File: config.mk
export PLATFORM = ihp-sg13g2
export DESIGN_NAME = serial_byte_receiver
export DESIGN_NICKNAME = d
export VERILOG_FILES = /design/src/rtl/serial_rx_pkg.sv /design/src/rtl/rx_shift_reg.sv /design/src/rtl/serial_byte_receiver.sv
export SDC_FILE = /design/constraint.sdc
export NUM_CORES = 1
export LEC_CHECK = 0
export BUFFER_PORTS_ARGS = -buffer_cell sg13g2_buf_2
export CAP_MARGIN = 20
export CELL_PAD_IN_SITES_DETAIL_PLACEMENT = 0
export CELL_PAD_IN_SITES_GLOBAL_PLACEMENT = 1
export CORE_ASPECT_RATIO = 0.75
export CORE_MARGIN = 35
export CORE_UTILIZATION = 41
export CTS_BUF_LIST = sg13g2_buf_16
export CTS_CLUSTER_DIAMETER = 50
export CTS_CLUSTER_SIZE = 5
export DETAILED_ROUTE_END_ITERATION = 10
export GPL_TIMING_DRIVEN = 0
export HOLD_SLACK_MARGIN = 0.06
export PLACE_DENSITY = 0.76
export SLEW_MARGIN = 20
export SYNTH_ARGS = -nofsm -noshare
export SYNTH_HDL_FRONTEND = slang
export SYNTH_SLANG_ARGS = --single-unit
File: constraint.sdc
create_clock -name clock -period 1.1 [get_ports clock]
set_clock_uncertainty 0.1 [all_clocks]
set_input_delay 0.055 -clock clock [delete_from_list [all_inputs] [get_ports clock]]
set_output_delay 0.055 -clock clock [all_outputs]
set_load 0.02 [all_outputs]
File: src/rtl/serial_rx_pkg.sv
// Shared definitions for the serial receive path: state encoding, default word
// width (common with the transmitter shifter) and bit-counter sizing.
package serial_rx_pkg;

  localparam int unsigned RX_WIDTH = 8;

  function automatic int unsigned rx_cnt_width(input int unsigned w);
    return $clog2(w + 1);
  endfunction

  localparam int unsigned RX_CNT_W = rx_cnt_width(RX_WIDTH);

  typedef enum logic [1:0] {
    IDLE    = 2'd0,
    COLLECT = 2'd1,
    HOLD    = 2'd2
  } rx_state_t;

endpackage

File: src/rtl/rx_shift_reg.sv
// Serial-in shift register for the receiver; bit order selected by MSB_FIRST
// (0: first bit ends in bit 0, matching a right-shifting transmitter).
module rx_shift_reg #(
  parameter int unsigned WIDTH     = 8,
  parameter int unsigned MSB_FIRST = 0
) (
  input  logic             clock,
  input  logic             reset_n,
  input  logic             clear,
  input  logic             shift_en,
  input  logic             bit_in,
  output logic [WIDTH-1:0] q
);

  logic [WIDTH-1:0] r_q;
  logic [WIDTH-1:0] w_next;

  assign w_next = (MSB_FIRST != 0) ? {r_q[WIDTH-2:0], bit_in}
                                   : {bit_in, r_q[WIDTH-1:1]};

  always_ff @(posedge clock) begin
    if (!reset_n) begin
      r_q <= '0;
    end else if (clear) begin
      r_q <= '0;
    end else if (shift_en) begin
      r_q <= w_next;
    end
  end

  assign q = r_q;

endmodule

File: src/rtl/serial_byte_receiver.sv
// Serial-to-parallel receiver: armed by start, samples serial_in on bit_valid,
// presents each completed word on a valid/ready handshake with sticky overrun.
module serial_byte_receiver
  import serial_rx_pkg::*;
#(
  parameter int unsigned WIDTH     = RX_WIDTH,
  parameter int unsigned MSB_FIRST = 0
) (
  input  logic                              clock,
  input  logic                              reset_n,
  input  logic                              start,
  input  logic                              abort,
  input  logic                              serial_in,
  input  logic                              bit_valid,
  input  logic                              data_ready,
  output logic [WIDTH-1:0]                  data_out,
  output logic                              data_valid,
  output logic                              busy,
  output logic [rx_cnt_width(WIDTH)-1:0]    bit_count,
  output logic                              overrun
);

  localparam int unsigned CNT_W = rx_cnt_width(WIDTH);
  localparam logic [CNT_W-1:0] LAST_IDX = CNT_W'(WIDTH - 1);
  localparam logic [CNT_W-1:0] FULL_CNT = CNT_W'(WIDTH);

  rx_state_t        r_state;
  logic [CNT_W-1:0] r_count;
  logic [WIDTH-1:0] r_data;
  logic             r_valid;
  logic             r_overrun;

  logic [WIDTH-1:0] w_sreg;
  logic [WIDTH-1:0] w_shifted;
  logic             w_clear;
  logic             w_shift;

  // A start is accepted in IDLE, in COLLECT (restart) and in HOLD only with a handshake.
  always_comb begin
    w_clear = 1'b0;
    w_shift = 1'b0;
    if (!abort) begin
      unique case (r_state)
        IDLE:    w_clear = start;
        COLLECT: begin
          w_clear = start;
          w_shift = bit_valid && !start;
        end
        HOLD:    w_clear = start && data_ready;
        default: w_clear = 1'b0;
      endcase
    end
  end

  rx_shift_reg #(
    .WIDTH     (WIDTH),
    .MSB_FIRST (MSB_FIRST)
  ) u_sreg (
    .clock    (clock),
    .reset_n  (reset_n),
    .clear    (w_clear),
    .shift_en (w_shift),
    .bit_in   (serial_in),
    .q        (w_sreg)
  );

  // Same shift as the sub-module, so the completing bit lands in data_out this edge.
  assign w_shifted = (MSB_FIRST != 0) ? {w_sreg[WIDTH-2:0], serial_in}
                                      : {serial_in, w_sreg[WIDTH-1:1]};

  always_ff @(posedge clock) begin
    if (!reset_n) begin
      r_state   <= IDLE;
      r_count   <= '0;
      r_data    <= '0;
      r_valid   <= 1'b0;
      r_overrun <= 1'b0;
    end else begin
      unique case (r_state)
        IDLE: begin
          if (!abort && start) begin
            r_state   <= COLLECT;
            r_count   <= '0;
            r_overrun <= 1'b0;
          end
        end
        COLLECT: begin
          if (abort) begin
            r_state <= IDLE;
            r_count <= '0;
          end else if (start) begin
            r_count <= '0;
          end else if (bit_valid) begin
            if (r_count == LAST_IDX) begin
              r_data  <= w_shifted;
              r_state <= HOLD;
              r_valid <= 1'b1;
              r_count <= FULL_CNT;
            end else begin
              r_count <= r_count + 1'b1;
            end
          end
        end
        HOLD: begin
          if (abort) begin
            r_state <= IDLE;
            r_valid <= 1'b0;
            r_count <= '0;
          end else if (start && data_ready) begin
            r_state   <= COLLECT;
            r_valid   <= 1'b0;
            r_count   <= '0;
            r_overrun <= 1'b0;
          end else begin
            if (data_ready) begin
              r_state <= IDLE;
              r_valid <= 1'b0;
              r_count <= '0;
            end
            if (bit_valid && !start) begin
              r_overrun <= 1'b1;
            end
          end
        end
        default: begin
          r_state <= IDLE;
          r_valid <= 1'b0;
          r_count <= '0;
        end
      endcase
    end
  end

  assign data_out   = r_data;
  assign data_valid = r_valid;
  assign busy       = (r_state != IDLE);
  assign bit_count  = r_count;
  assign overrun    = r_overrun;

endmodule
==> results of run 1 <==
-- timing repair --
| action | in CTS | in global routing |
|---|---|---|
| setup buffers | 15 | 7 |
| pin swaps | 12 | 6 |
| cloned | 0 | 0 |
| hold buffers | 2 | 0 |
| hold endpoints to repair | 2 | 0 |
| resized for setup | 20 | 7 |
| setup endpoints to repair | 21 | 22 |
-- state kept, by name, summed over array words and instances, names as in the netlist --
name,cells
overrun,1
r_state,2
data_valid,1
u_sreg.q,7
data_out,8
bit_count,4
-- layout by cell type, fill, tap and decap left out --
master	netlist	final
dfrbpq_2	0	5
nand4_1	8	8
nand3_1	2	2
and2_2	0	1
a22oi_1	2	2
buf_16	1	8
dfrbpq_1	23	18
mux2_2	7	7
nand2b_2	3	3
nor2b_2	0	1
a21oi_1	8	8
nand3b_1	1	1
nor2_1	8	4
buf_1	0	16
dlygate4sd3_1	0	2
nor2_2	0	4
nor4_1	3	3
or4_1	1	1
buf_2	1	24
nor2b_1	2	1
tiehi	1	23
buf_4	0	1
nand2_1	9	9
and2_1	10	9
nor3_2	1	1
nand2b_1	3	3
inv_1	4	5
or3_2	1	1
and3_1	1	1
nor3_1	3	3
buf_8	6	7
o21ai_1	15	15
a221oi_1	1	1
-- report_power, final --
group,switching (mW),internal (mW)
Clock,0.251,0.664
Sequential,0.00234,1.14
Combinational,0.0590,0.0522
Total,0.313,1.86
-- worst min-delay path, delay by kind of cell --
family | cells | cell delay [ns]
AO/OA/AOI/OAI | 1 | 0.08
buffers and inverters | 1 | 0.08
AND/OR/NAND/NOR | 2 | 0.07
-- per-layer routing --
metal   vias to the layer above  part of all wire (%)  routed length, um  track usage (%)
Metal1                      581                     -                  -                -
Metal3                       10                    45               2099            5.043
Metal4                        0                  0.66                 31                0
Metal5                        -                     0                  0                0
Metal2                      485                    54               2551            7.609
-- worst min path at each step --
stage | from | end | slack [ns] | cells after the start
after floorplan | serial_in | data_out[7]$_SDFFE_PN0P_ | 0.06 | 2
after global placement | serial_in | data_out[7]$_SDFFE_PN0P_ | 0.14 | 3
after detailed placement | serial_in | data_out[7]$_SDFFE_PN0P_ | 0.14 | 3
after CTS | data_ready | r_state[1]$_SDFFE_PN0P_ | 0.09 | 4
after global routing | data_ready | data_valid$_SDFFE_PN0P_ | 0.11 | 4
final | data_ready | data_valid$_SDFFE_PN0P_ | 0.10 | 4
-- cell families (layout without fill, tap and decap cells) --
group,after synthesis,in the layout,share of synthesized area (%)
muxes,7,7,6.141
DFF,23,23,49.52
other,1,23,0.3190
AOI/OAI and AO/OA,26,26,10.76
buffers and inverters,12,63,9.570
and+or+nand+nor,56,56,23.68
-- cell type report --
type,instances,area share (%)
buffer,7,5.872
clock inverter,1,0.1710
inverter,4,0.6841
tie,23,5.245
multi-input combinational,89,29.65
timing repair buffer,46,15.56
clock buffer,5,7.127
sequential,23,35.69
==> summary.md, run 1 <==
| Metric | Value |
|---|---|
| WS Path Type | `reg2reg` |
| Remaining DRCs | `0` |
| Max incr delay on CP | `approximately 0.18 ns` |
| Register area | `around 1100 um2` |
| Initial antenna violation count | `0` |
| Die X | `156.0 um` |
| GR Overflow Total | `0` |
| Unique masters post-synth | `26` |
| Layout Cells excl Fill | `198` |
| Final nets | `206` |
| Max-fanout violation count | `0` |
| Worst Path Required | `1.02 ns` |
| Routed len/inst | `23.64 um` |
| Final setup viols | `4` |
| Clock Latency Late Sink | `0.13 ns` |
| Setup ws final | `-0.003343 ns` |
| Critical path arrival | `between 1 and 1.5 ns` |
| Initial Util | `43.78%` |
| Via Count | `about 1100` |
| Critical-path cell list | `nand2b_2 > nor3_2 > buf_8 > buf_16 > buf_8 > mux2_2 > and2_1` |
| Most common cell in the netlist | `dfrbpq_1` |
| Die Ht | `134.5 um` |
| Slew headroom | `92.69%` |
| Reg2reg setup slack | `-0.003 ns` |
| Root Driver | `buf_16` |
| Ranking of synthesized cells by instance count | `dfrbpq_1 (23), o21ai_1 (15), and2_1 (10)` |
| RSZ-0062 raised after global routing | `true` |
| Pin count of the biggest net entering global routing | `9` |
| Area Overhead vs Synth | `39.87%` |
| Site Rows | `16` |
| CTS sink cnt | `23` |
| Critical Path End | `u_sreg.q[4]$_SDFFE_PP0P_` |
| CTS H-tree depth | `2` |
| Routed vias/inst | `5.434` |
| Worst reg2reg startpoint | `r_state[1]$_SDFFE_PN0P_` |
| IR drop worst, VDD | `approximately 7 mV` |
| Critical path buffers and inverters | `3` |
| Reg2Reg Depth | `7` |
| Final WL | `roughly 4.7 mm` |
| Syn avg cell area | `18.20 um2` |
| Pre-CTS setup slack | `-0.6430 ns` |
| Register area share after synthesis | `49.52%` |
| Worst R2R End | `u_sreg.q[4]$_SDFFE_PP0P_` |
| Core area | `5196 um2` |
| IO buf count | `21` |
| Filler Cell Count | `270` |
| Final instance area | `3182 um2` |
| Tap cells | `0` |
| Total power | `2.169 mW` |
| Power per cell area | `681.6 nW/um2` |
| Stages on worst setup path | `7` |
| Drt pass-1 iters | `4` |
| Clk buf depth | `2` |
| 1st-iter DRT viols | `71` |
| Post-route antenna net violation count | `0` |
| Max cap viols | `0` |
| Share of cells above drive strength 1 | `31.82%` |
| Worst slew pin tran | `0.1834 ns` |
| Synth Cell Area | `2275 um2` |
| Placer Congestion | `0.4838` |
| Final hold slack | `0.1015 ns` |
| Crit path max fanout | `5` |
| Post-DP HPWL | `3.495 mm` |
| Peak Freq | `approximately 900 MHz` |
| Io pins | `22` |
| GRT Resource Usage Total | `under 10%` |
| Crit path max-delay family | `simple AND/OR/NAND/NOR gates` |
| First-pass GRT wire length | `7.236 mm` |
| Status | `finished, violations left` |
| Tmin final | `1.103 ns` |
| CP dominant cell by count | `buf_8` |
| Setup crit end kind | `register` |
| Synth area leaders | `dfrbpq_1 (50%), buf_8 (6.2%), mux2_2 (6.1%), o21ai_1 (6.0%), and2_1 (4.0%)` |
| Inst Count DP | `175` |
| Setup TNS | `-0.008145 ns` |
| Multi-input logic area | `approximately 940 um2` |
| Reg clk slew, reported paths | `0.02 ns` |
| Failing checks | `negative setup slack` |
| Cells after Synth | `approximately 130` |
| Antenna diodes | `0` |
| DIE AREA | `20990 um2` |
| CP Launch Point | `r_state[1]$_SDFFE_PN0P_` |
| Num CTS Buffers | `5` |
| CP Launch Type | `register` |
| YS warnings | `1` |
| Most common flop cell mapped by yosys | `dfrbpq_1` |
| Endpoints failing hold | `0` |
| Biggest area consumer among synthesized cells | `dfrbpq_1` |
| Area after DPL | `2676 um2` |
| Fin util | `between 60% and 70%` |
| Slew Viols, Final | `0` |
| CP max-delay cell | `dfrbpq_2` |
| Fin crit share | `100.3%` |
| Worst hold-check path type | `in2reg` |
| Vias in the first global route | `between 1000 and 1500` |
| Leak | `152.6 nW` |
| Synth top area share | `49.52%` |
| Yosys reg bits | `23` |
| CTS tree | `built` |
(Power assumes the default switching activity.)
==> run 2: changes to the inputs <==
- CTS_BUF_LIST: sg13g2_buf_16 -> not set
==> run 2 against run 1 <==
Effect of this change: utilization down 2.3 points; final area down 3.7%; clock-buffer cell count unchanged; first-iteration DRC count down 11%; sequential power about the same; wire length up 0.98%; the run still ends with negative setup slack unresolved; flip-flop and latch count unchanged; register-to-register slack worse by 0.04 ns; critical path type unchanged; sequential share of layout area up 1.4 points.
==> summary.md, run 2 (synthesis results as in run 1) <==
| Metric | Value |
|---|---|
| Critical path arrival | `1.12 ns` |
| IR drop worst, VDD | `about 3.4 mV` |
| Vias in the first global route | `1123` |
| Setup TNS | `-0.3378 ns` |
| Routed vias/inst | `5.465` |
| Fin crit share | `103.8%` |
| Slew Viols, Final | `0` |
| CP Launch Type | `register` |
| Worst hold-check path type | `in2reg` |
| Status | `finished, violations left` |
| Tap cells | `0` |
| Die Ht | `134.5 um` |
| Hold depth | `5` |
| Worst Path Required | `1.08 ns` |
| IO buf count | `21` |
| Pin count of the biggest net entering global routing | `9` |
| WS Path Type | `reg2reg` |
| Post-DP HPWL | `3.495 mm` |
| Reg2reg setup slack | `-0.04 ns` |
| Most common cell after layout, fill and taps aside | `buf_2` |
| Failing checks | `negative setup slack` |
| Clock Latency Late Sink | `between 0.15 and 0.2 ns` |
| Num CTS Buffers | `5` |
| Setup ws final | `-0.04142 ns` |
| Reg2Reg Depth | `7` |
| Area Overhead vs Synth | `34.69%` |
| Reg clk slew, reported paths | `0.05 ns` |
| CTS sink cnt | `23` |
| HP Start | `bit_valid` |
| Initial Util | `around 44%` |
| Remaining DRCs | `0` |
| DIE AREA | `20990 um2` |
| Final setup viols | `13` |
| 1st-iter DRT viols | `63` |
| Tmin final | `approximately 1.1 ns` |
| Hold endpoint | `bit_count[1]$_SDFFE_PN0P_` |
| Worst R2R End | `u_sreg.q[6]$_SDFFE_PP0P_` |
| Worst slew pin tran | `0.1769 ns` |
| Final WL | `4.727 mm` |
| Clk buf depth | `2` |
| Most frequent cells in the layout | `buf_2 (24), tiehi (23), dfrbpq_1 (18)` |
| Routed wl Metal3 | `2.157 mm` |
| RSZ-0062 raised after global routing | `true` |
| Site Rows | `16` |
| Core area | `5196 um2` |
| First-pass GRT wire length | `7.185 mm` |
| Leak | `153.2 nW` |
| CP Launch Point | `r_state[1]$_SDFFE_PN0P_` |
| Io pins | `22` |
| Worst reg2reg startpoint | `r_state[1]$_SDFFE_PN0P_` |
| Via Count | `1093` |
| Root Driver | `buf_4` |
| Max cap viols | `0` |
| CTS H-tree depth | `2` |
| Slew headroom | `92.95%` |
| Total power | `1.600 mW` |
| Initial antenna violation count | `0` |
| Max-fanout violation count | `0` |
| Routed len/inst | `around 24 um` |
| Crit path max fanout | `5` |
| Power per cell area | `between 500 and 600 nW/um2` |
| GR Overflow Total | `0` |
| Die X | `~160 um` |
| CTS tree | `built` |
| Final nets | `208` |
| GRT Resource Usage Total | `3.108%` |
| Post-route antenna net violation count | `0` |
| Peak Freq | `around 900 MHz` |
| Endpoints failing hold | `0` |
| Share of cells above drive strength 1 | `a little over 30%` |
| Antenna diodes | `0` |
| Placer Congestion | `0.4838` |
| DR WL Metal4 | `approximately 110 um` |
| Drt pass-1 iters | `4` |
| Max reg flops | `8` |
| Metal2 WL | `2.463 mm` |
| Setup crit end kind | `register` |
run 2: changes by cell type in the layout (fill, tap and decap cells not counted):
| cell | previous run | this run |
|---|---|---|
| and2_1 | 9 | 10 |
| buf_4 | 1 | 5 |
| buf_16 | 8 | 3 |
| nor2_1 | 4 | 5 |
| nor2_2 | 4 | 3 |
| buf_8 | 7 | 8 |
| dlygate4sd3_1 | 2 | 4 |
| and2_2 | 1 | 0 |
run 2: critical path: stages (launching register included):
cell and delay (ns):
dfrbpq_2 0.19, nand2b_2 0.11, nor3_2 0.12, buf_8 0.11, buf_16 0.07, buf_8 0.07
mux2_2 0.17, and2_1 0.08
run 2: how the worst max path moves through the flow:
stage               slack (ns)                         to
finish                   -0.04   u_sreg.q[6]$_SDFFE_PP0P_
global route             -0.10   data_out[7]$_SDFFE_PN0P_
CTS                      -0.06   data_out[4]$_SDFFE_PN0P_
detailed placement       -0.64   data_out[4]$_SDFFE_PN0P_
global placement         -0.01  bit_count[2]$_SDFFE_PN0P_
floorplan                 0.07   data_out[0]$_SDFFE_PN0P_
run 2: layout make-up:
class / count / area, um2
Fill cell: 292 / 2132
Tie cell: 23 / 166.9
Sequential cell: 23 / 1136
Multi-Input combinational cell: 89 / 938.0
Buffer: 7 / 186.9
Inverter: 4 / 21.77
Clock inverter: 1 / 5.443
Clock buffer: 5 / 72.58
Timing Repair Buffer: 48 / 537.1
run 2: what timing repair did:
action / 4_1_cts / 5_1_grt
endpoints found under the setup margin: 21 / 22
endpoints found under the hold margin: 8 / 0
gates resized for setup: 21 / 5
cloned: 0 / 0
pin swaps: 11 / 9
setup buffers: 15 / 5
hold buffers: 4 / 0
run 2: per-layer routing:
metal   global-route usage (%)  share of wire (%)  vias up
Metal5                       0                  0        -
Metal4                       0                2.2        0
Metal3                   5.344                 46       16
Metal2                   7.289                 52      491
Metal1                       -                  -      586
run 2: metrics by stage:
stage	hold slack, ns	instances	area (um2)	util (%)	worst slack (ns)
2_1_floorplan	0.05555	147	2435	-	0.06755
3_3_place_gp	0.1367	168	2625	50.52	-0.01379
3_5_place_dp	0.1393	175	2676	51.50	-0.6430
4_1_cts	0.06172	196	3016	58.03	-0.05656
5_1_grt	0.06828	200	3065	58.97	-0.1049
6_report	0.06715	200	3065	58.97	-0.04142
run 2: power by group:
group          total (mW)  internal (mW)  switching [mW]
clock               0.352          0.170           0.182
combinational       0.113         0.0544          0.0583
sequential           1.14           1.13         0.00220
total                1.60           1.36           0.242
==> run 3: changes to the inputs <==
- BUFFER_PORTS_ARGS: -buffer_cell sg13g2_buf_2 -> -buffer_cell sg13g2_buf_4
==> run 3 against run 2 <==
Effect of this change: the flow still finishes with violations (negative setup slack); sequential share of layout area shrank 1.8 points; total power grew 0.63%; setup slack gained 0.0066 ns; clock-buffer cell count is the same; critical path type unchanged.
==> summary.md, run 3 (synthesis results as in run 1) <==
| Metric | Value |
|---|---|
| Failing checks | `negative setup slack` |
| Max cap viols | `0` |
| Critical path buffers and inverters | `3` |
| Final WL | `roughly 4.8 mm` |
| Power per cell area | `499.8 nW/um2` |
| Clock Latency Late Sink | `0.19 ns` |
| CTS H-tree depth | `2` |
| Routed len/inst | `23.06 um` |
| Reg clk slew, reported paths | `0.04 ns` |
| IR drop worst, VDD | `between 5 and 6 mV` |
| Num CTS Buffers | `5` |
| Pin count of the biggest net entering global routing | `9` |
| Via Count | `1109` |
| Drt pass-1 iters | `4` |
| Most frequent cells in the layout | `buf_4 (27), tiehi (23), buf_1 (20)` |
| Max reg flops | `8` |
| Reg2reg setup slack | `-0.03 ns` |
| First-pass GRT wire length | `7.480 mm` |
| Final setup viols | `7` |
| Post-DP HPWL | `3.532 mm` |
| Routed wl Metal3 | `2.170 mm` |
| Setup crit end kind | `register` |
| Post-route antenna net violation count | `0` |
| Tmin final | `1.135 ns` |
| Final nets | `approximately 210` |
| GRT Resource Usage Total | `3.160%` |
| Setup ws final | `-0.03483 ns` |
| Peak Freq | `881.2 MHz` |
| WS Path Type | `reg2reg` |
| Die Ht | `~130 um` |
| Area Overhead vs Synth | `41.63%` |
| Clk buf depth | `2` |
| Core area | `5196 um2` |
| Worst hold-check path type | `in2reg` |
| Most common cell after layout, fill and taps aside | `buf_4` |
| Fin util | `about 62%` |
| Metal2 WL | `2.497 mm` |
| Worst slew pin tran | `approximately 0.17 ns` |
| Fin crit share | `103.2%` |
| Placer Congestion | `roughly 0.48` |
| Initial Util | `approximately 44%` |
| Vias in the first global route | `1179` |
| Critical-path cell list | `nand2b_2 > nor3_2 > buf_8 > buf_16 > buf_2 > mux2_2 > and2_1` |
| RSZ-0062 raised after global routing | `true` |
| CP max-delay cell | `dfrbpq_2` |
| DR WL Metal4 | `between 80 and 90 um` |
| Routed vias/inst | `5.383` |
| GR Overflow Total | `0` |
| Final hold slack | `0.08102 ns` |
| Max incr delay on CP | `0.19 ns` |
| Status | `finished, violations left` |
| Crit path max fanout | `7` |
| CTS tree | `built` |
| Tap cells | `0` |
| Initial antenna violation count | `0` |
| Worst Path Required | `between 1 and 1.5 ns` |
| DIE AREA | `between 20000 and 25000 um2` |
| Die X | `between 150 and 200 um` |
| CP Launch Type | `register` |
| Slew headroom | `93.05%` |
| Io pins | `22` |
| Crit path max-delay family | `simple AND/OR/NAND/NOR gates` |
| Leak | `about 150 nW` |
| Site Rows | `16` |
| Antenna diodes | `0` |
| Critical path arrival | `roughly 1.1 ns` |
| IO buf count | `21` |
| Max-fanout violation count | `0` |
| 1st-iter DRT viols | `63` |
| CTS sink cnt | `23` |
| Share of cells above drive strength 1 | `roughly 30%` |
| Slew Viols, Final | `0` |
| Remaining DRCs | `0` |
| Endpoints failing hold | `0` |
| Root Driver | `buf_4` |
run 3: cell types whose count changed in the layout (fill, tap and decap cells not counted), moves of 2 or more:
cell           delta
buf_2            -20
buf_8             -2
dlygate4sd3_1     +2
buf_4            +22
buf_1             +4
run 3: routing by layer:
layer / track usage (%) / part of all wire (%) / vias up
Metal2: 7.651 / 53 / 494
Metal1: - / - / 595
Metal4: 0 / 1.7 / 0
Metal3: 5.244 / 46 / 20
Metal5: 0 / 0 / -
run 3: where the power goes:
part	switching [mW]	internal, mW
Combinational	0.0621	0.0663
Sequential	0.00230	1.13
Clock	0.176	0.170
Total	0.240	1.37
run 3: worst paths after layout:
check / depth (start not counted) / to / start
worst max-delay path: 7 / u_sreg.q[6]$_SDFFE_PP0P_ / r_state[1]$_SDFFE_PN0P_
worst min-delay path: 5 / r_state[0]$_SDFFE_PN0P_ / abort
worst min register to register: 2 / data_valid$_SDFFE_PN0P_ / data_valid$_SDFFE_PN0P_
worst max register to register: 7 / u_sreg.q[6]$_SDFFE_PP0P_ / r_state[1]$_SDFFE_PN0P_
run 3: layout make-up:
cell class | count | area (um2)
tie cells | 23 | 166.9
inverters | 4 | 21.77
flip-flops and latches | 23 | 1136
clock inverters | 1 | 5.443
clock buffers | 5 | 72.58
multi-input cells | 89 | 943.5
fillers | 278 | 1974
repair buffers | 54 | 689.5
plain buffers | 7 | 186.9
run 3: stage by stage:
stage | instance area [um2] | std cells | power, mW | worst slack [ns] | TNS, ns
global route | 3222 | 206 | 1.665 | -0.07031 | -0.5059
detailed placement | 2791 | 175 | 1.251 | -0.6508 | -8.790
floorplan | 2435 | 147 | 1.213 | 0.06755 | 0
global placement | 2740 | 168 | 1.246 | -0.01603 | -0.04925
finish | 3222 | 206 | 1.610 | -0.03483 | -0.08733
CTS | 3161 | 198 | 1.625 | -0.06672 | -0.5035
run 3: timing repair:
action | CTS | global route
setup buffers | 15 | 10
hold endpoints to repair | 11 | 0
gates cloned | 0 | 0
hold buffers | 6 | 0
resized for setup | 21 | 6
pin swaps | 17 | 8
setup endpoints to repair | 21 | 21
run 3: worst min-delay path: stages:
cell	delay, ns
buf_4	0.07
buf_8	0.07
inv_1	0.04
nand3_1	0.04
a21oi_1	0.06
